This run uses the ASAP7 PDK with modified .lib files. The gates' delay, capacitance and power values were changed, so the results differ from those of the original ASAP7. The other PDK files (.lef, .gds, wire RC) are unchanged.

--- config.mk ---
export PLATFORM = asap7
export DESIGN_NAME = rca_seq_ctrl
export DESIGN_NICKNAME = d
export VERILOG_FILES = /design/src/rtl/rca_seq_ctrl.sv
export SDC_FILE = /design/constraint.sdc
export NUM_CORES = 1
export LEC_CHECK = 0
export ABC_CLOCK_PERIOD_IN_PS = 1090
export BUFFER_PORTS_ARGS = -buffer_cell BUFx2_ASAP7_75t_R
export CORE_ASPECT_RATIO = 0.9
export CORE_MARGIN = 1.5
export CORE_UTILIZATION = 50
export CORNER = TC
export CTS_CLUSTER_SIZE = 8
export DETAILED_ROUTE_END_ITERATION = 10
export GPL_TIMING_DRIVEN = 1
export PLACE_DENSITY = 0.76
export SYNTH_ARGS = -nofsm -noshare
export SYNTH_HDL_FRONTEND = slang
export SYNTH_SLANG_ARGS = --single-unit
export TC_NLDM_LIB_FILES = /design/modified/asap7sc7p5t_AO_RVT_TT_nldm_211120.lib /design/modified/asap7sc7p5t_INVBUF_RVT_TT_nldm_220122.lib /design/modified/asap7sc7p5t_OA_RVT_TT_nldm_211120.lib /design/modified/asap7sc7p5t_SIMPLE_RVT_TT_nldm_211120.lib /design/modified/asap7sc7p5t_SEQ_RVT_TT_nldm_220123.lib
--- constraint.sdc ---
# times in ps, capacitances in fF
create_clock -name clk -period 1090 [get_ports clk]
set_input_delay 109 -clock clk [delete_from_list [all_inputs] [get_ports clk]]
set_output_delay 109 -clock clk [all_outputs]
set_load 3 [all_outputs]
--- src/rtl/rca_seq_ctrl.sv ---
// Sequential 64-bit adder that uses one SLICE_W-bit ripple-carry adder over 64/SLICE_W beats.
// Optional signed-overflow output is enabled with the RCA_SEQ_OVF_EN macro.

module rca_adder #(
  parameter int unsigned W = 16
) (
  input  logic [W-1:0] a,
  input  logic [W-1:0] b,
  input  logic         ci,
  output logic [W-1:0] s,
  output logic         co
);
  logic c;

  always_comb begin
    c = ci;
    s = '0;
    for (int unsigned i = 0; i < W; i++) begin
      s[i] = a[i] ^ b[i] ^ c;
      c    = (a[i] & b[i]) | (c & (a[i] ^ b[i]));
    end
    co = c;
  end
endmodule

module rca_seq_ctrl #(
  parameter int unsigned SLICE_W = 16
) (
  input  logic        clk,
  input  logic        rst,
  input  logic        start,
  input  logic [63:0] in1,
  input  logic [63:0] in2,
  input  logic        cin,
  output logic        busy,
  output logic        done,
  output logic [63:0] sum,
  output logic        cout
`ifdef RCA_SEQ_OVF_EN
  ,
  output logic        ovf
`endif
);
  localparam int unsigned NBEATS = 64 / SLICE_W;
  localparam int unsigned CNT_W  = (NBEATS > 1) ? $clog2(NBEATS) : 1;

  typedef enum logic [1:0] {
    IDLE,
    RUN,
    DONE
  } state_e;

  state_e             state_q, state_d;
  logic [CNT_W-1:0]   cnt_q, cnt_d;
  logic               carry_q, carry_d;
  logic [63:0]        acc_q, acc_d;
  logic [63:0]        a_q, a_d;
  logic [63:0]        b_q, b_d;
  logic [63:0]        sum_q, sum_d;
  logic               cout_q, cout_d;
`ifdef RCA_SEQ_OVF_EN
  logic               ovf_q, ovf_d;
`endif

  logic [6:0]         shamt;
  logic [SLICE_W-1:0] a_slice, b_slice, slice_sum;
  logic               slice_co;
  logic [63:0]        slice_mask;
  logic [63:0]        acc_ins;
  logic               last_beat;

  // Slice k sits at bit offset k*SLICE_W; the shift keeps the SLICE_W=64 case free of zero-width slices.
  assign shamt      = 7'(cnt_q) * 7'(SLICE_W);
  assign a_slice    = SLICE_W'(a_q >> shamt);
  assign b_slice    = SLICE_W'(b_q >> shamt);
  assign slice_mask = 64'({SLICE_W{1'b1}});
  assign acc_ins    = (acc_q & ~(slice_mask << shamt)) | (64'(slice_sum) << shamt);
  assign last_beat  = (cnt_q == CNT_W'(NBEATS - 1));

  rca_adder #(
    .W(SLICE_W)
  ) u_rca (
    .a (a_slice),
    .b (b_slice),
    .ci(carry_q),
    .s (slice_sum),
    .co(slice_co)
  );

  always_comb begin
    state_d = state_q;
    cnt_d   = cnt_q;
    carry_d = carry_q;
    acc_d   = acc_q;
    a_d     = a_q;
    b_d     = b_q;
    sum_d   = sum_q;
    cout_d  = cout_q;
`ifdef RCA_SEQ_OVF_EN
    ovf_d   = ovf_q;
`endif
    case (state_q)
      RUN: begin
        acc_d   = acc_ins;
        carry_d = slice_co;
        if (last_beat) begin
          sum_d   = acc_ins;
          cout_d  = slice_co;
`ifdef RCA_SEQ_OVF_EN
          ovf_d   = (a_q[63] == b_q[63]) && (acc_ins[63] != a_q[63]);
`endif
          state_d = DONE;
        end else begin
          cnt_d = cnt_q + CNT_W'(1);
        end
      end
      default: begin
        // IDLE and DONE both accept a new request.
        state_d = start ? RUN : IDLE;
        if (start) begin
          a_d     = in1;
          b_d     = in2;
          carry_d = cin;
          cnt_d   = '0;
          acc_d   = '0;
        end
      end
    endcase
  end

  always_ff @(posedge clk) begin
    if (rst) begin
      state_q <= IDLE;
      cnt_q   <= '0;
      carry_q <= 1'b0;
      acc_q   <= '0;
      a_q     <= '0;
      b_q     <= '0;
      sum_q   <= '0;
      cout_q  <= 1'b0;
`ifdef RCA_SEQ_OVF_EN
      ovf_q   <= 1'b0;
`endif
    end else begin
      state_q <= state_d;
      cnt_q   <= cnt_d;
      carry_q <= carry_d;
      acc_q   <= acc_d;
      a_q     <= a_d;
      b_q     <= b_d;
      sum_q   <= sum_d;
      cout_q  <= cout_d;
`ifdef RCA_SEQ_OVF_EN
      ovf_q   <= ovf_d;
`endif
    end
  end

  assign busy = (state_q == RUN);
  assign done = (state_q == DONE);
  assign sum  = sum_q;
  assign cout = cout_q;
`ifdef RCA_SEQ_OVF_EN
  assign ovf  = ovf_q;
`endif
endmodule

--- asap7_excerpts/config.mk ---
# Excerpt of asap7/config.mk
# The design's config.mk overrides what is set with ?=.
export DONT_USE_CELLS          = *x1p*_ASAP7* *xp*_ASAP7*
export DONT_USE_CELLS          += SDF* ICG*
export MIN_ROUTING_LAYER       ?= M2
export MIN_CLK_ROUTING_LAYER   ?= M4
export MAX_ROUTING_LAYER       ?= M7
--- asap7_excerpts/tech.lef ---
# Excerpt of asap7/lef/asap7_tech_1x_201209.lef
LAYER M1
  TYPE ROUTING ;
  DIRECTION VERTICAL ;
  PITCH 0.036 ;
  WIDTH 0.018 ;
END M1
LAYER M2
  TYPE ROUTING ;
  DIRECTION HORIZONTAL ;
  WIDTH 0.018 ;
  PITCH 0.045 0.036 ;
END M2
LAYER M3
  TYPE ROUTING ;
  DIRECTION VERTICAL ;
  PITCH 0.036 ;
  WIDTH 0.018 ;
END M3
LAYER M4
  TYPE ROUTING ;
  DIRECTION HORIZONTAL ;
  PITCH 0.048 ;
  WIDTH 0.024 ;
END M4
LAYER M5
  TYPE ROUTING ;
  DIRECTION VERTICAL ;
  PITCH 0.048 ;
  WIDTH 0.024 ;
END M5
LAYER M6
  TYPE ROUTING ;
  DIRECTION HORIZONTAL ;
  PITCH 0.064 ;
  WIDTH 0.032 ;
END M6
LAYER M7
  TYPE ROUTING ;
  DIRECTION VERTICAL ;
  PITCH 0.064 ;
  WIDTH 0.032 ;
  TYPE ROUTING ;
  DIRECTION VERTICAL ;
END M7
# Excerpt of asap7/lef/asap7sc7p5t_28_R_1x_220121a.lef
SITE asap7sc7p5t
  CLASS CORE ;
  SIZE 0.054 BY 0.270 ;
END asap7sc7p5t
--- asap7_excerpts/setRC.tcl ---
# Excerpt of asap7/setRC.tcl
# Resistance in kohm and capacitance in fF, per um of wire. Final timing uses extracted values instead.
set_layer_rc -layer M2 -resistance 4.62311E-02 -capacitance 1.84542E-01
set_layer_rc -layer M3 -resistance 3.63251E-02 -capacitance 1.53955E-01
set_layer_rc -layer M4 -resistance 2.03083E-02 -capacitance 1.89434E-01
set_layer_rc -layer M5 -resistance 1.93005E-02 -capacitance 1.71593E-01
set_layer_rc -layer M6 -resistance 1.18619E-02 -capacitance 1.76146E-01
set_layer_rc -layer M7 -resistance 1.25311E-02 -capacitance 1.47030E-01
set_wire_rc -signal -resistance 3.23151E-02 -capacitance 1.73323E-01
set_wire_rc -clock -resistance 5.13971E-02 -capacitance 1.44549E-01
--- asap7_excerpts/modified/cells.lib ---
/* modified .lib (not the original values) */
/* Excerpt of the modified library that the flow read. Cells: for some kinds of gate, the type with
   the most instances after synthesis (run 1). It also covers part of the worst setup path after
   synthesis (run 1). Delay tables are given for some arcs of that path, cut to the rows and columns
   near its slews and loads. Of an arc's conditions, only those that set its delay on the path are
   kept. The other tables are samples, cut to their first index points. Units and nominal
   conditions, the same in each file, are given once. Other cells, attributes and tables are
   omitted. */
/* /design/modified/asap7sc7p5t_AO_RVT_TT_nldm_211120.lib (modified) */
library (asap7sc7p5t_AO_RVT_TT_nldm_211120) {
  delay_model : table_lookup;
  capacitive_load_unit (1,ff);
  leakage_power_unit : "1pW";
  time_unit : "1ps";
  voltage_unit : "1V";
  nom_voltage : 0.7;
  lu_table_template (delay_template_7x7_x1) {
    variable_1 : input_net_transition;
    variable_2 : total_output_net_capacitance;
  }
  cell (AO21x1_ASAP7_75t_R) {
    area : 0.08748;
    leakage_power () {
      value : 158.946;
    }
    pin (Y) {
      direction : output;
      function : "(A1 * A2) + (B)";
      timing () {
        related_pin : "B";
        timing_sense : positive_unate;
        timing_type : combinational;
        when : "(!A1 * A2)";
        cell_fall (delay_template_7x7_x1) {
          index_1 ("5, 10, 20");
          index_2 ("1.44, 2.88");
          values ( \
            "31.2582, 38.1575", \
            "32.894, 39.7892", \
            "36.2197, 43.1262" \
          );
        }
      }
    }
    pin (A1) {
      direction : input;
      capacitance : 0.567145;
    }
    pin (A2) {
      direction : input;
      capacitance : 0.58142;
    }
    pin (B) {
      direction : input;
      capacitance : 0.582152;
    }
  }
}
/* /design/modified/asap7sc7p5t_INVBUF_RVT_TT_nldm_220122.lib (modified) */
library (asap7sc7p5t_INVBUF_RVT_TT_nldm_211120) {
  lu_table_template (delay_template_7x7_x1) {
    variable_1 : input_net_transition;
    variable_2 : total_output_net_capacitance;
  }
  cell (BUFx2_ASAP7_75t_R) {
    area : 0.0729;
    leakage_power () {
      value : 139.155;
    }
    pin (Y) {
      direction : output;
      function : "A";
    }
    pin (A) {
      direction : input;
      capacitance : 0.550307;
    }
  }
  cell (BUFx6f_ASAP7_75t_R) {
    area : 0.1458;
    pin (Y) {
      direction : output;
      function : "A";
      timing () {
        related_pin : "A";
        timing_sense : positive_unate;
        timing_type : combinational;
        cell_fall (delay_template_7x7_x1) {
          index_1 ("10, 20, 40, 80");
          index_2 ("5.76, 11.52");
          values ( \
            "21.5311, 25.5999", \
            "25.3572, 29.4264", \
            "31.9705, 36.1811", \
            "41.1624, 45.5487" \
          );
        }
      }
    }
    pin (A) {
      direction : input;
      capacitance : 1.23896;
    }
  }
  cell (INVx1_ASAP7_75t_R) {
    area : 0.04374;
    leakage_power () {
      value : 74.6918;
    }
    pin (Y) {
      direction : output;
      function : "!A";
      timing () {
        related_pin : "A";
        timing_sense : negative_unate;
        timing_type : combinational;
        cell_fall (delay_template_7x7_x1) {
          index_1 ("10, 20, 40");
          index_2 ("1.44, 2.88, 5.76");
          values ( \
            "10.8708, 15.8754, 25.8396", \
            "14.3105, 19.6898, 29.6358", \
            "19.0702, 26.304, 37.5024" \
          );
        }
      }
    }
    pin (A) {
      direction : input;
      capacitance : 0.607529;
    }
  }
}
/* /design/modified/asap7sc7p5t_OA_RVT_TT_nldm_211120.lib (modified) */
library (asap7sc7p5t_OA_RVT_TT_nldm_211120) {
  lu_table_template (delay_template_7x7_x1) {
    variable_1 : input_net_transition;
    variable_2 : total_output_net_capacitance;
  }
  power_lut_template (power_template_7x7_x1) {
    variable_1 : input_transition_time;
    variable_2 : total_output_net_capacitance;
  }
  cell (OA211x2_ASAP7_75t_R) {
    area : 0.11664;
    leakage_power () {
      value : 158.446;
    }
    pin (Y) {
      direction : output;
      function : "(A1 * B * C) + (A2 * B * C)";
      internal_power () {
        related_pin : "C";
        when : "(!A1 * A2 * B)";
        rise_power (power_template_7x7_x1) {
          index_1 ("5, 10, 20");
          index_2 ("1.44, 2.88");
          values ( \
            "0.200696, 0.207288", \
            "0.198594, 0.205335", \
            "0.197097, 0.203321" \
          );
        }
      }
    }
    pin (A1) {
      direction : input;
      capacitance : 0.600353;
    }
    pin (A2) {
      direction : input;
      capacitance : 0.635797;
    }
    pin (B) {
      direction : input;
      capacitance : 0.484389;
    }
    pin (C) {
      direction : input;
      capacitance : 0.497478;
    }
  }
  cell (OAI22x1_ASAP7_75t_R) {
    area : 0.1458;
    pin (Y) {
      direction : output;
      function : "(!A1 * !A2) + (!B1 * !B2)";
      timing () {
        related_pin : "A2";
        timing_sense : negative_unate;
        timing_type : combinational;
        when : "(!A1 * B1 * !B2)";
        cell_rise (delay_template_7x7_x1) {
          index_1 ("20, 40, 80");
          index_2 ("0.72, 1.44, 2.88");
          values ( \
            "12.7751, 15.5178, 20.5765", \
            "16.3909, 20.1168, 26.2676", \
            "21.5609, 26.3706, 34.5485" \
          );
        }
      }
    }
    pin (A1) {
      direction : input;
      capacitance : 1.31643;
    }
    pin (A2) {
      direction : input;
      capacitance : 1.48609;
    }
    pin (B1) {
      direction : input;
      capacitance : 1.20386;
    }
    pin (B2) {
      direction : input;
      capacitance : 1.3798;
    }
  }
}
/* /design/modified/asap7sc7p5t_SIMPLE_RVT_TT_nldm_211120.lib (modified) */
library (asap7sc7p5t_SIMPLE_RVT_TT_nldm_211120) {
  lu_table_template (delay_template_7x7_x1) {
    variable_1 : input_net_transition;
    variable_2 : total_output_net_capacitance;
  }
  power_lut_template (power_template_7x7_x1) {
    variable_1 : input_transition_time;
    variable_2 : total_output_net_capacitance;
  }
  cell (AND2x2_ASAP7_75t_R) {
    area : 0.08748;
    leakage_power () {
      value : 157.275;
    }
    pin (Y) {
      direction : output;
      function : "(A * B)";
      timing () {
        related_pin : "A";
        timing_sense : positive_unate;
        timing_type : combinational;
        cell_rise (delay_template_7x7_x1) {
          index_1 ("5, 10, 20");
          index_2 ("1.44, 2.88");
          values ( \
            "16.8746, 19.9862", \
            "17.9264, 21.0287", \
            "19.9312, 23.0281" \
          );
        }
      }
    }
    pin (A) {
      direction : input;
      capacitance : 0.715322;
    }
    pin (B) {
      direction : input;
      capacitance : 0.778957;
    }
  }
  cell (FAx1_ASAP7_75t_R) {
    area : 0.20412;
    leakage_power () {
      value : 216.433;
    }
    pin (CON) {
      direction : output;
      function : "(!A * !B) + (!A * !CI) + (!B * !CI)";
    }
    pin (SN) {
      direction : output;
      function : "(A * B * !CI) + (A * !B * CI) + (!A * B * CI) + (!A * !B * !CI)";
      timing () {
        related_pin : "CON";
        timing_sense : negative_unate;
        timing_type : combinational_fall;
        when : "(A * B * !CI)";
        cell_fall (delay_template_7x7_x1) {
          index_1 ("40, 80");
          index_2 ("1.44, 2.88");
          values ( \
            "26.1873, 35.0442", \
            "34.5196, 46.3903" \
          );
        }
      }
    }
    pin (A) {
      direction : input;
      capacitance : 2.44813;
    }
    pin (B) {
      direction : input;
      capacitance : 2.67559;
    }
    pin (CI) {
      direction : input;
      capacitance : 2.00258;
    }
  }
  cell (NAND2x1_ASAP7_75t_R) {
    area : 0.08748;
    leakage_power () {
      value : 114.044;
    }
    pin (Y) {
      direction : output;
      function : "(!A) + (!B)";
      timing () {
        related_pin : "A";
        timing_sense : negative_unate;
        timing_type : combinational;
        cell_rise (delay_template_7x7_x1) {
          index_1 ("5, 10, 20");
          index_2 ("0.72, 1.44, 2.88");
          values ( \
            "10.4809, 13.4747, 19.314", \
            "12.2134, 15.3055, 21.1254", \
            "15.9082, 18.942, 24.834" \
          );
        }
      }
      internal_power () {
        related_pin : "B";
        rise_power (power_template_7x7_x1) {
          index_1 ("5, 10, 20");
          index_2 ("0.72, 1.44");
          values ( \
            "0.333499, 0.346766", \
            "0.320379, 0.330773", \
            "0.3074, 0.315309" \
          );
        }
      }
    }
    pin (A) {
      direction : input;
      capacitance : 1.23773;
    }
    pin (B) {
      direction : input;
      capacitance : 1.23791;
    }
  }
  cell (NOR2x1_ASAP7_75t_R) {
    area : 0.08748;
    leakage_power () {
      value : 77.9597;
    }
    pin (Y) {
      direction : output;
      function : "(!A * !B)";
      timing () {
        related_pin : "A";
        timing_sense : negative_unate;
        timing_type : combinational;
        cell_rise (delay_template_7x7_x1) {
          index_1 ("5, 10");
          index_2 ("0.72, 1.44, 2.88");
          values ( \
            "13.6743, 17.808, 25.9515", \
            "15.8897, 20.056, 28.2419" \
          );
        }
      }
    }
    pin (A) {
      direction : input;
      capacitance : 1.24169;
    }
    pin (B) {
      direction : input;
      capacitance : 1.2613;
    }
  }
  cell (OR2x2_ASAP7_75t_R) {
    area : 0.08748;
    leakage_power () {
      value : 129.16;
    }
    pin (Y) {
      direction : output;
      function : "(A) + (B)";
      timing () {
        related_pin : "A";
        timing_sense : positive_unate;
        timing_type : combinational;
        cell_fall (delay_template_7x7_x1) {
          index_1 ("40, 80, 160");
          index_2 ("2.88, 5.76");
          values ( \
            "42.4457, 49.3444", \
            "50.8636, 57.9653", \
            "62.381, 69.9067" \
          );
        }
      }
    }
    pin (A) {
      direction : input;
      capacitance : 0.562456;
    }
    pin (B) {
      direction : input;
      capacitance : 0.578048;
    }
  }
}
/* /design/modified/asap7sc7p5t_SEQ_RVT_TT_nldm_220123.lib (modified) */
library (asap7sc7p5t_SEQ_RVT_TT_nldm_220123) {
  lu_table_template (delay_template_7x7) {
    variable_1 : input_net_transition;
    variable_2 : total_output_net_capacitance;
  }
  power_lut_template (passive_power_template_7x1) {
    variable_1 : input_transition_time;
  }
  cell (DFFHQNx1_ASAP7_75t_R) {
    area : 0.2916;
    leakage_power () {
      value : 277.982;
    }
    pin (QN) {
      direction : output;
      function : "IQN";
      timing () {
        related_pin : "CLK";
        timing_sense : non_unate;
        timing_type : rising_edge;
        cell_fall (delay_template_7x7) {
          index_1 ("5, 10");
          index_2 ("0.72, 1.44, 2.88");
          values ( \
            "61.2853, 68.3493, 79.5756", \
            "63.6327, 70.6948, 81.9222" \
          );
        }
      }
    }
    pin (CLK) {
      direction : input;
      capacitance : 0.460494;
      internal_power () {
        when : "(!D * !QN)";
        fall_power (passive_power_template_7x1) {
          index_1 ("5, 10, 20");
          values ( \
            "0.992738, 0.986801, 0.976595" \
          );
        }
      }
    }
    pin (D) {
      direction : input;
      capacitance : 0.542057;
    }
    ff (IQN,IQNN) {
      clocked_on : "CLK";
      next_state : "!D";
    }
  }
}
Results with the modified .lib:
======== Word level (Yosys, flattened, before mapping) ========
Cells that the tools add are included.
word-level totals
  output and inout bits ................... 67
  input port bits ......................... 132
  flip-flop bits (word level) ............. 262
cells by class
  muxes and demuxes ....................... 10
  shift-type cells ........................ 4
  bitwise operators ....................... 84
  reduce and logical (&&, ||, !) cells .... 4
  equality and inequality tests ........... 5
  $add $sub $neg .......................... 1
operators with widths
  kind                                                                 count
  64-bit two-way mux                                                   2
  64-bit by 6-bit right shift with 16-bit output                       2
  64-bit bitwise AND                                                   1
  64-bit inverter                                                      1
  64-bit bitwise OR                                                    1
  16-bit by 6-bit << shifter with 64-bit output                        1
  16-bit by 6-bit << shifter with 64-bit output, first input constant  1
  1-bit bitwise AND                                                    32
  1-bit bitwise XOR                                                    32
  1-bit bitwise OR                                                     16
  2-bit two-way mux                                                    5
  2-bit AND reduction                                                  3
  2-bit == test, second input constant                                 2
  1-bit two-way mux                                                    3
  2-bit by 1-bit adder with 2-bit output, second input constant        1
  2-bit by 1-bit == test with 1-bit output, second input constant      1
  2-bit by 1-bit != test with 1-bit output, second input constant      1
  2-bit != test, second input constant                                 1
  2-bit nonzero test                                                   1
  1-bit inverter                                                       1

======== Logic depth before layout (Yosys ltp) ========
Gate-level depths: netlist (run 1).
  depth after elaboration ................. 36
  depth in mapped cells ................... 38

======== Hierarchy ========
Synthesis (run 1) repeated with hierarchy kept, for this count alone.
unflattened totals
  cells, all modules ...................... 1152
  area, all modules ....................... 158.543 µm²
modules (own cells, without submodules)
  module        cells an instance  seq. area each (µm²)  area an instance (µm²)  instances
  rca_seq_ctrl  1104               71.734                152.944                 1
  rca_adder     48                 0.000                 5.599                   1

======== Worst setup path before layout (run 1) ========
Ideal clock, no wire load.
  path kind ............................... flip-flop to flip-flop
  from .................................... register cnt_q[0]
  to ...................................... register acc_q[47]
  data required time ...................... 1062.0 ps
  setup time .............................. 28.0 ps
  data arrival time ....................... 1146.4 ps
  setup slack ............................. -84.4 ps
  period minus slack after synthesis ...... 1174.4 ps
  stages on the path, launching flop included .. 39
  cell sequence ........................... DFFHQNx1 BUFx6f BUFx2 BUFx2 OA211x2 AO21x1 FAx1 INVx1 FAx1 INVx1 FAx1 INVx1 FAx1 INVx1 FAx1 INVx1 FAx1 INVx1 [3 not listed] INVx1 FAx1 INVx1 FAx1 INVx1 FAx1 INVx1 FAx1 INVx1 FAx1 INVx1 FAx1 INVx1 FAx1 INVx1 FAx1 OR2x2 OAI22x1
on the way
  longest elaborated chain between the ends .. 36
RTL lines
  item                                                               RTL line  RTL
  start: declaration                                                 54        logic [CNT_W-1:0] cnt_q, cnt_d;
  start signal: assignment                                           146       cnt_q <= cnt_d;
  64-bit by 6-bit right shift with 16-bit output (on tied branches)  74, 75
  1-bit bitwise XOR                                                  20        c = (a[i] & b[i]) | (c & (a[i] ^ b[i]));
  1-bit bitwise AND                                                  20
  1-bit bitwise OR                                                   20
  1-bit bitwise AND                                                  20
  1-bit bitwise OR                                                   20
  1-bit bitwise AND                                                  20
  1-bit bitwise OR                                                   20
  [20 not listed]                                                    n/a
  1-bit bitwise AND                                                  20
  1-bit bitwise OR                                                   20
  1-bit bitwise AND                                                  20
  1-bit bitwise OR                                                   20
  1-bit bitwise XOR                                                  19        s[i] = a[i] ^ b[i] ^ c;
  16-bit by 6-bit << shifter with 64-bit output                      77        assign acc_ins = (acc_q & ~(slice_mask << shamt)) | (64'(slice_sum) << shamt);
  64-bit bitwise OR (*)                                              77
  64-bit two-way mux (*)                                             102       case (state_q)
  end signal: assignment                                             136       acc_q <= '0;
  end signal: assignment                                             148       acc_q <= acc_d;
  end: declaration                                                   56        logic [63:0] acc_q, acc_d;
Mark *: on every way between the ends. The rest lies on a longest branch, timed or not.
A chain may end at the register's enable or synchronous reset.

======== Worst setup path after layout (run 1) ========
  from .................................... register cnt_q[0]
  to ...................................... register acc_q[31]
Same word-level chain as after synthesis.

======== Use of the excerpt's cells after synthesis (run 1) ========
instances and area
  cell type                      count  total area (µm²)
  DFFHQNx1                       246    71.734
  OA211x2                        210    24.494
  NAND2x1                        180    15.746
  INVx1                          119    5.205
  OR2x2                          81     7.086
  BUFx2                          68     4.957
  OAI22x1                        65     9.477
  AO21x1                         33     2.887
  FAx1                           16     3.266
  BUFx6f                         3      0.437
  AND2x2                         2      0.175
  NOR2x1                         2      0.175
  types not in the excerpt (16)  72     8.442
  total                          1097   154.081

======== Cell delays on the worst setup path before layout (run 1) ========
Ideal clock, no wire load.
start of the path
  path kind ............................... flip-flop to flip-flop
  clock arrival at the launching flip-flop .. 0.0 ps
arc by arc
  cell type        arc        edge in and out  input transition (ps)  fanout  load (fF)  arc delay (ps)
  DFFHQNx1         CLK to QN  rise to fall     0.0                    1       1.24       64.0
  BUFx6f           A to Y     fall to fall     31.3                   10      8.06       30.8
  BUFx2            A to Y     fall to fall     15.6                   10      5.69       32.8
  BUFx2            A to Y     fall to fall     25.3                   10      6.44       37.8
  OA211x2          A2 to Y    fall to fall     28.2                   1       0.58       31.5
  AO21x1           B to Y     fall to fall     11.0                   1       2.68       39.1
  FAx1             B to CON   fall to rise     29.5                   1       0.61       30.7
  INVx1            A to Y     rise to fall     39.7                   1       2.45       24.0
  FAx1             A to CON   fall to rise     27.0                   1       0.61       28.1
  INVx1            A to Y     rise to fall     39.7                   1       2.45       24.0
  FAx1             A to CON   fall to rise     27.0                   1       0.61       28.1
  INVx1            A to Y     rise to fall     39.7                   1       2.45       24.0
  [16 not listed]  n/a        n/a              n/a                    n/a     n/a        n/a
  FAx1             CI to CON  fall to rise     24.2                   1       0.61       26.6
  INVx1            A to Y     rise to fall     39.7                   1       2.68       25.2
  FAx1             B to CON   fall to rise     28.4                   1       0.61       30.4
  INVx1            A to Y     rise to fall     39.7                   1       2.45       24.0
  FAx1             A to CON   fall to rise     27.0                   1       0.61       28.1
  INVx1            A to Y     rise to fall     39.7                   1       2.45       24.0
  FAx1             A to CON   fall to rise     27.0                   1       0.61       28.1
  INVx1            A to Y     rise to fall     39.7                   1       2.45       24.0
  FAx1             A to CON   fall to rise     27.0                   2       2.13       41.8
  FAx1             CON to SN  rise to fall     65.4                   2       1.88       34.8
  OR2x2            A to Y     fall to fall     53.4                   3       4.12       48.3
  OAI22x1          A2 to Y    fall to rise     25.1                   1       0.54       13.0
end of the path
  data arrival time ....................... 1146.4 ps
  data required time ...................... 1062.0 ps
  setup slack ............................. -84.4 ps

Results with the modified .lib:
==> impl_metrics.json, run 1 <==
{
  "grt_overflow": 0,
  "dp_hpwl_um": 2494,
  "clkTransAtPathRegs_ps": 15,
  "critPathMaxStageDelay_ps": 85,
  "dieHeight_um": 19.65,
  "async_reset_ff_share_pct": 0,
  "arrival_ps": 1199,
  "cts_buffer_depth": 3,
  "setup.worst_path.class": "flop to flop",
  "synth_seq_cells": 246,
  "avgSynthCellArea_um2": 0.1405,
  "clock_latency_ps": 105,
  "nets": 1411,
  "drt_iter0_markers": 457,
  "synth_cell_types": 28,
  "wl_per_cell_um": 2.436,
  "synth_area_um2": 154.1,
  "ys_seq_area_share_pct": 46.56,
  "ir_worst_vdd_mv": 1.614,
  "ctsHtreeMaxLevel": 2,
  "ys_top_cells_by_count": "DFFHQNx1, OA211x2, NAND2x1",
  "whs_path_depth": 2,
  "cts-hold-fix-buffers": 0,
  "crit_path_max_fanout": 5,
  "drc": 0,
  "period_minus_slack_ps": 1127,
  "timing.final.ws_setup_ps": -36.70,
  "num_vias": 10450,
  "synth-main-ff-cell": "DFFHQNx1",
  "slew_violations": 0,
  "root_buffer": "BUFx4",
  "setup.worst_path.start_class": "flop",
  "wirelength_um": 3405,
  "area_growth_pct": 13.23,
  "critPathRequiredTime_ps": 1162,
  "r2r_slack_ps": -37,
  "synth_cells": 1097,
  "synth_warnings": 1,
  "yosys.area.top_type": "DFFHQNx1",
  "grt_max_degree": 153,
  "crit_path_end_kind": "flop",
  "io-pin-count": 199,
  "hold_class": "input pin to flop",
  "tightestPinTransition_ps": 310.1,
  "yosysMostFrequentCell": "DFFHQNx1",
  "numCtsBuffers": 36,
  "finalHoldViolCount": 0,
  "ant_nets": 0,
  "core_um2": 304.2,
  "drive_gt1_share_pct": 45.45,
  "pre_cts_ws_ps": -51.44,
  "diodes": 0,
  "p_per_area_nw_per_um2": 5067,
  "reg2regPathDepth": 37,
  "relSlewSlack_pct": 3.088,
  "cts_resized": 0,
  "p_leak_uw": 0.1777,
  "crit_path_start": "cnt_q[0]$_SDFFE_PP0P_",
  "cap_violations": 0,
  "crit-reg2reg-launch": "cnt_q[0]$_SDFFE_PP0P_",
  "grt_pass1_wl_um": 5148,
  "outcome": "finished with violations",
  "min_period_over_period_pct": 103.4,
  "fp.dieArea_um2": 422.6,
  "drt_pass1_iterations": 4,
  "fmax_mhz": 887.5,
  "grt_usage_pct": 9.474,
  "crit_path_frequent_cell": "FAx1",
  "worst_path_max_delay_cell": "DFFHQNx3",
  "cts_tree": "done",
  "synthTopCellsByArea": "DFFHQNx1, OA211x2, NAND2x1",
  "syn-num-nets": 1245,
  "power_uw": 884.1,
  "setup_viol": 4,
  "skew_ps": 9.108,
  "failed_checks": "setup timing",
  "min_from": "in1[9]",
  "start_util_pct": 50.66,
  "gp_congestion": 0.5545,
  "die_w_um": 21.50,
  "synth_top_area_share_pct": 46.56,
  "portBuffers": 198,
  "num_rows": 61,
  "cts.sinks": 246,
  "vias_per_cell": 7.476,
  "placed_cell_area_um2": 165.9,
  "postLayoutCellArea_um2": 174.5,
  "first_global_vias": 9539,
  "grt_setup_unrepaired": "yes"
}
==> state kept, by name (all words and copies together) (netlist names) <==
register and count:
a_q 64, acc_q 48, b_q 64, carry_q 1, cnt_q 2, cout 1
state_q 2, sum 64
==> final timing paths <==
path | to
max | acc_q[31]$_SDFFE_PP0P_
min | a_q[9]$_SDFFE_PP0P_
max reg2reg | acc_q[31]$_SDFFE_PP0P_
min reg2reg | sum[61]$_SDFFE_PP0P_
==> cells by family (layout without fill, tap and decap cells) <==
kind of cell / after synthesis / in the layout / share of synthesized area (%)
and+or+nand+nor: 272 / 272 / 15.76
DFF: 246 / 246 / 46.56
buffers and inverters: 217 / 396 / 8.743
adders and majority gates: 16 / 16 / 2.120
AOI/OAI and AO/OA: 346 / 346 / 26.83
==> layer usage <==
metal | up-vias | GRT usage (%) | wire length [um]
M1 | 4014 | - | -
M2 | 5647 | 23.01 | 1354
M3 | 637 | 17.30 | 1513
M4 | 154 | 3.424 | 362
M5 | 0 | 2.985 | 175
M6 | 0 | 0 | 0
M7 | - | 0 | 0
==> layout make-up <==
type | instances | area (um^2)
clock buffers | 49 | 7.348
clock inverters | 2 | 0.1895
fillers | 1590 | 129.7
inverters | 121 | 5.409
multi-input cells | 634 | 68.89
flip-flops and latches | 246 | 71.78
well taps | 122 | 3.558
repair buffers | 224 | 17.29
==> timing repair <==
item,4_1_cts,5_1_grt
cloned,0,0
endpoints found under the setup margin,7,11
pin swaps,2,0
setup buffers,5,2
==> worst max-delay path, delay by kind of cell, from the launching register on <==
kind / cells / cell delay (ps)
AND/OR/NAND/NOR: 2 / 60
buffers and inverters: 16 / 375
flip-flops: 1 / 85
AO/OA/AOI/OAI: 3 / 83
adder cells (fa/ha/maj): 16 / 491
==> placed cells by master, fill, tap and decap left out <==
cell type    n
NAND2x2      1
INVx1      118
BUFx3       22
BUFx4        5
BUFx10       1
DFFHQNx1   244
NAND3x2      2
BUFx8       32
OAI22x1     65
BUFx6f       2
OR3x1        1
AO21x1      32
AOI211x1     1
AO21x2       1
OR2x2       81
OA21x2       3
OA211x2    210
OR4x1        1
OAI21x1     32
AND2x2       2
AO221x1      1
NOR2x1       2
INVx3        2
DFFHQNx3     1
FAx1        16
DFFHQNx2     1
AOI21x1      1
AND3x1       2
INVx4        2
INVx6        1
BUFx2      209
NAND2x1    180
BUFx24       2
==> where the power goes <==
part           leakage [uW]  internal, uW  switching (uW)
registers            0.0666           494            11.9
clock network        0.0102           177            92.8
logic                 0.101          54.1            53.5
total                 0.178           726             158
==> through the flow <==
step / setup TNS, ps / std cells / utilization, % / hold slack [ps]
after CTS: -126.2 / 1395 / 57.16 / 25.11
after global routing: -518.5 / 1398 / 57.36 / 21.50
after detailed placement: -150.1 / 1339 / 54.53 / 69.32
after global placement: -89.72 / 1339 / 54.53 / 69.07
after floorplan: -39.36 / 1097 / - / 66.26
final: -138.4 / 1398 / 57.36 / 28.39
No activity file was read; power rests on OpenSTA's default activity.
==> run 2: changes to the inputs <==
SETUP_SLACK_MARGIN = 30.0   (was not set)
Results with the modified .lib:
==> run 2 against run 1 <==
Against the previous run:
- the run still ends with setup timing unresolved
- sequential share of layout area unchanged
- non-clock buffer count did not move
- largest power group unchanged
- sequential power is essentially flat
- maximum frequency unchanged
- combinational power about the same
- routed wire length stayed put
==> impl_metrics.json, run 2 (synthesized netlist as in run 1, its figures left out) <==
{
  "tightestPinTransition_ps": 310.1,
  "io-pin-count": 199,
  "wl_per_cell_um": 2.436,
  "die_w_um": 21.50,
  "numCtsBuffers": 36,
  "cts_tree": "done",
  "m4_length_um": 362,
  "min_period_over_period_pct": 103.4,
  "reg2regPathDepth": 37,
  "cts.sinks": 246,
  "worst_path_max_delay_cell": "DFFHQNx3",
  "root_buffer": "BUFx4",
  "m2_length_um": 1354,
  "slew_violations": 0,
  "area_growth_pct": 13.23,
  "drt_iter0_markers": 457,
  "num_vias": 10450,
  "finalSetupTns_ps": -138.4,
  "setup.worst_path.class": "flop to flop",
  "grt_setup_unrepaired": "yes",
  "clock_latency_ps": 105,
  "gp_congestion": 0.5545,
  "drt_pass1_iterations": 4,
  "placedCellCount": 1339,
  "crit_path_end_kind": "flop",
  "start_util_pct": 50.66,
  "skew_ps": 9.108,
  "crit_end": "acc_q[31]$_SDFFE_PP0P_",
  "critPathRequiredTime_ps": 1162,
  "vias_per_cell": 7.476,
  "p_per_area_nw_per_um2": 5067,
  "drc": 0,
  "final_util_pct": 57.36,
  "finalHoldViolCount": 0,
  "hold_class": "input pin to flop",
  "drive_gt1_share_pct": 45.45,
  "crit_path_start": "cnt_q[0]$_SDFFE_PP0P_",
  "dp_hpwl_um": 2494,
  "diodes": 0,
  "num_rows": 61,
  "clkTransAtPathRegs_ps": 15,
  "dieHeight_um": 19.65,
  "nets": 1411,
  "r2r_slack_ps": -37,
  "ant_nets": 0,
  "n_fill_cell": 1590,
  "arrival_ps": 1199,
  "core_um2": 304.2,
  "crit_path_frequent_cell": "FAx1",
  "cts_buffer_depth": 3,
  "period_minus_slack_ps": 1127,
  "grt_usage_pct": 9.474,
  "p_leak_uw": 0.1777,
  "final_common_cell": "DFFHQNx1",
  "ir_worst_vdd_mv": 1.614,
  "critPathMaxStageDelay_ps": 85,
  "grt_overflow": 0,
  "cap_violations": 0,
  "crit-reg2reg-launch": "cnt_q[0]$_SDFFE_PP0P_",
  "first_global_vias": 9539,
  "portBuffers": 198,
  "grt_pass1_wl_um": 5148,
  "fp.dieArea_um2": 422.6,
  "outcome": "finished with violations",
  "final_cell_mix": "DFFHQNx1, OA211x2, BUFx2, NAND2x1, INVx1",
  "stdcell_count": 1398,
  "cts-hold-fix-buffers": 0,
  "relSlewSlack_pct": 3.088,
  "fmax_mhz": 887.5,
  "failed_checks": "setup timing",
  "crit_path_max_fanout": 5,
  "m3_wirelength_um": 1513,
  "setup_viol": 4,
  "holdWs_ps": 28.39,
  "ctsHtreeMaxLevel": 2,
  "timing.final.ws_setup_ps": -36.70,
  "setup.worst_path.start_class": "flop",
  "grt_max_degree": 153,
  "r2r_end": "acc_q[31]$_SDFFE_PP0P_",
  "wirelength_um": 3405
}
-- run 2: power breakdown --
part | internal (uW) | switching (uW) | total [uW]
combinational | 54.1 | 53.5 | 108
clock | 177 | 92.8 | 270
sequential | 494 | 11.9 | 506
-- run 2: cell type report --
class	instances	area [um^2]	area share, %
flip-flops and latches	246	71.78	41.14
clock inverters	2	0.1895	0.1086
well taps	122	3.558	2.039
repair buffers	224	17.29	9.911
inverters	121	5.409	3.100
multi-input cells	634	68.89	39.49
clock buffers	49	7.348	4.212
-- run 2: worst min path at each step --
stage          depth (start not counted)  slack [ps]                  from                    to
2_1_floorplan                          1          66  sum[48]$_SDFFE_PP0P_  sum[48]$_SDFFE_PP0P_
3_3_place_gp                           1          69  sum[48]$_SDFFE_PP0P_  sum[48]$_SDFFE_PP0P_
3_5_place_dp                           1          69  sum[48]$_SDFFE_PP0P_  sum[48]$_SDFFE_PP0P_
4_1_cts                                2          25               in1[23]  a_q[23]$_SDFFE_PP0P_
5_1_grt                                2          22                in1[9]   a_q[9]$_SDFFE_PP0P_
6_report                               2          28                in1[9]   a_q[9]$_SDFFE_PP0P_
-- run 2: timing repair --
item	4_1_cts	5_1_grt
gates cloned	0	0
pin swaps	2	0
endpoints found under the hold margin	0	0
gates resized for setup	0	0
endpoints found under the setup margin	8	13
setup buffers	5	2
-- run 2: per-stage QoR --
step / total power [uW] / setup WS, ps / instance area [um^2]
final: 884.1 / -36.70 / 174.5
after global routing: 898.9 / -94.16 / 174.5
after CTS: 883.8 / -38.65 / 173.9
after detailed placement: 624.3 / -51.44 / 165.9
after global placement: 623.8 / -31.53 / 165.9
after floorplan: 606.9 / -13.83 / 154.8
-- run 2: routing by layer --
metal | vias to the layer above | part of all wire, % | track usage (%)
M1 | 4014 | - | -
M2 | 5647 | 40 | 23.01
M3 | 637 | 44 | 17.30
M4 | 154 | 11 | 3.424
M5 | 0 | 5.1 | 2.985
M6 | 0 | 0 | 0
M7 | - | 0 | 0
-- run 2: critical path, delay by kind of cell, from the launching register on --
| kind | cells | cell delay [ps] |
|---|---|---|
| fa+ha+maj | 16 | 491 |
| buf+inv | 16 | 375 |
| flops | 1 | 85 |
| compound gates | 3 | 83 |
| simple gates | 2 | 60 |
==> run 3: changes to the inputs <==
MAX_ROUTING_LAYER = M5   (was not set)
Results with the modified .lib:
==> run 3 against run 2 <==
Against the previous run:
- clock-buffer cell count shrank 1
- critical path depth is the same
- the run still ends with setup timing unresolved
- first-iteration DRC count shrank 20%
- maximum frequency grew 0.78%
- sequential power is essentially flat
==> impl_metrics.json, run 3 (synthesized netlist as in run 1, its figures left out) <==
{
  "worst_path_max_delay_cell": "DFFHQNx3",
  "critPathRequiredTime_ps": 1163,
  "numCtsBuffers": 36,
  "period_minus_slack_ps": 1118,
  "clkTransAtPathRegs_ps": 15,
  "setup.worst_path.class": "flop to flop",
  "sw_frac_of_total_pct": 17.77,
  "fmax_mhz": 894.5,
  "crit_path_start": "cnt_q[0]$_SDFFE_PP0P_",
  "crit_path_end_kind": "flop",
  "die_w_um": 21.50,
  "nets": 1410,
  "critPathMaxStageDelay_ps": 85,
  "ir_worst_vdd_mv": 1.648,
  "drt_pass1_iterations": 4,
  "portBuffers": 198,
  "ctsHtreeMaxLevel": 2,
  "crit_path_max_fanout": 5,
  "slew_violations": 0,
  "root_buffer": "BUFx4",
  "dp_hpwl_um": 2480,
  "hold_class": "input pin to flop",
  "io-pin-count": 199,
  "grt_overflow": 0,
  "finalHoldViolCount": 0,
  "gp_congestion": 0.6121,
  "drive_gt1_share_pct": 45.37,
  "num_vias": 10250,
  "power.share.combinational_pct": 12.1,
  "start_util_pct": 50.66,
  "cap_violations": 0,
  "drt_iter0_markers": 367,
  "setup_viol": 4,
  "cts_buffer_depth": 3,
  "clockPowerShare_pct": 30.3,
  "crit-reg2reg-launch": "cnt_q[0]$_SDFFE_PP0P_",
  "diodes": 0,
  "fp.dieArea_um2": 422.6,
  "p_leak_uw": 0.1775,
  "clock_latency_ps": 104,
  "timing.final.ws_setup_ps": -28.00,
  "dieHeight_um": 19.65,
  "setup.worst_path.start_class": "flop",
  "min_from": "in1[8]",
  "core_um2": 304.2,
  "cts-hold-fix-buffers": 0,
  "n_fill_cell": 1567,
  "final_cell_mix": "DFFHQNx1, OA211x2, BUFx2, NAND2x1, INVx1",
  "placedCellCount": 1339,
  "p_sw_uw": 156.5,
  "final_common_cell": "DFFHQNx1",
  "first_global_vias": 9434,
  "p_seq_share_pct": 57.5,
  "area_growth_pct": 13.12,
  "cts_tree": "done",
  "grt_usage_pct": 12.30,
  "relSlewSlack_pct": 12.96,
  "crit_path_frequent_cell": "FAx1",
  "p_per_area_nw_per_um2": 5053,
  "grt_setup_unrepaired": "yes",
  "ant_nets": 0,
  "tightestPinTransition_ps": 278.5,
  "cts.sinks": 246,
  "cts_resized": 0,
  "min_period_over_period_pct": 102.6,
  "finalSetupTns_ps": -89.31,
  "drc": 0,
  "failed_checks": "setup timing",
  "skew_ps": 8.273,
  "wl_per_cell_um": 2.408,
  "multi_input_area_um2": 68.89,
  "p_int_uw": 724.1,
  "grt_max_degree": 153,
  "num_rows": 61,
  "grt_pass1_wl_um": 5102,
  "holdWs_ps": 29.30,
  "vias_per_cell": 7.340,
  "arrival_ps": 1191,
  "wirelength_um": 3361,
  "outcome": "finished with violations",
  "seq_area_um2": 71.78,
  "stdcell_count": 1396
}
[run 3: cell count changes in the layout (fill, tap and decap cells not counted)]
cell,change
BUFx2,-1
BUFx3,-1
[run 3: critical path: cells and delay by family, from the launching register on]
kind / cells / cell delay, ps
flops: 1 / 85
simple gates: 2 / 60
fa+ha+maj: 16 / 488
buf+inv: 16 / 370
compound gates: 3 / 82
[run 3: layout make-up]
class                      count  area share, %
clock buffer                  48          4.174
inverter                     121          3.103
sequential                   246          41.18
clock inverter                 2         0.1087
tap                          122          2.041
timing repair buffer         223          9.870
multi-input combinational    634          39.52
[run 3: worst paths after layout]
kind                            end  slack (ps)  depth (start not counted)
min             a_q[8]$_SDFFE_PP0P_          29                          2
max          acc_q[31]$_SDFFE_PP0P_         -28                         37
max reg2reg  acc_q[31]$_SDFFE_PP0P_         -28                         37
min reg2reg    sum[61]$_SDFFE_PP0P_          70                          1
[run 3: per-stage QoR]
stage | worst slack (ps) | power [uW] | util [%] | cell area, um^2
6_report | -28.00 | 880.7 | 57.31 | 174.3
4_1_cts | -42.72 | 881.3 | 57.10 | 173.7
5_1_grt | -85.45 | 895.9 | 57.31 | 174.3
3_3_place_gp | -31.72 | 623.6 | 54.53 | 165.9
3_5_place_dp | -48.86 | 624.1 | 54.53 | 165.9
2_1_floorplan | -13.83 | 606.9 | - | 154.8
[run 3: routing by layer]
layer	global-route usage, %	wire, um
M3	17.07	1477
M7	-	0
M5	3.118	182
M6	-	0
M4	2.972	323
M2	23.40	1378
[run 3: timing repair]
item	CTS	global route
pin swaps	2	1
setup buffers	4	2
hold endpoints to repair	0	0
setup endpoints to repair	8	13
[run 3: power groups by stage]
stage / clock (uW) / sequential, uW / combinational [uW]
finish: 267 / 507 / 107
global route: 278 / 507 / 111
CTS: 269 / 507 / 106
detailed placement: 0 / 521 / 104
global placement: 0 / 521 / 103
floorplan: 0 / 519 / 88.3
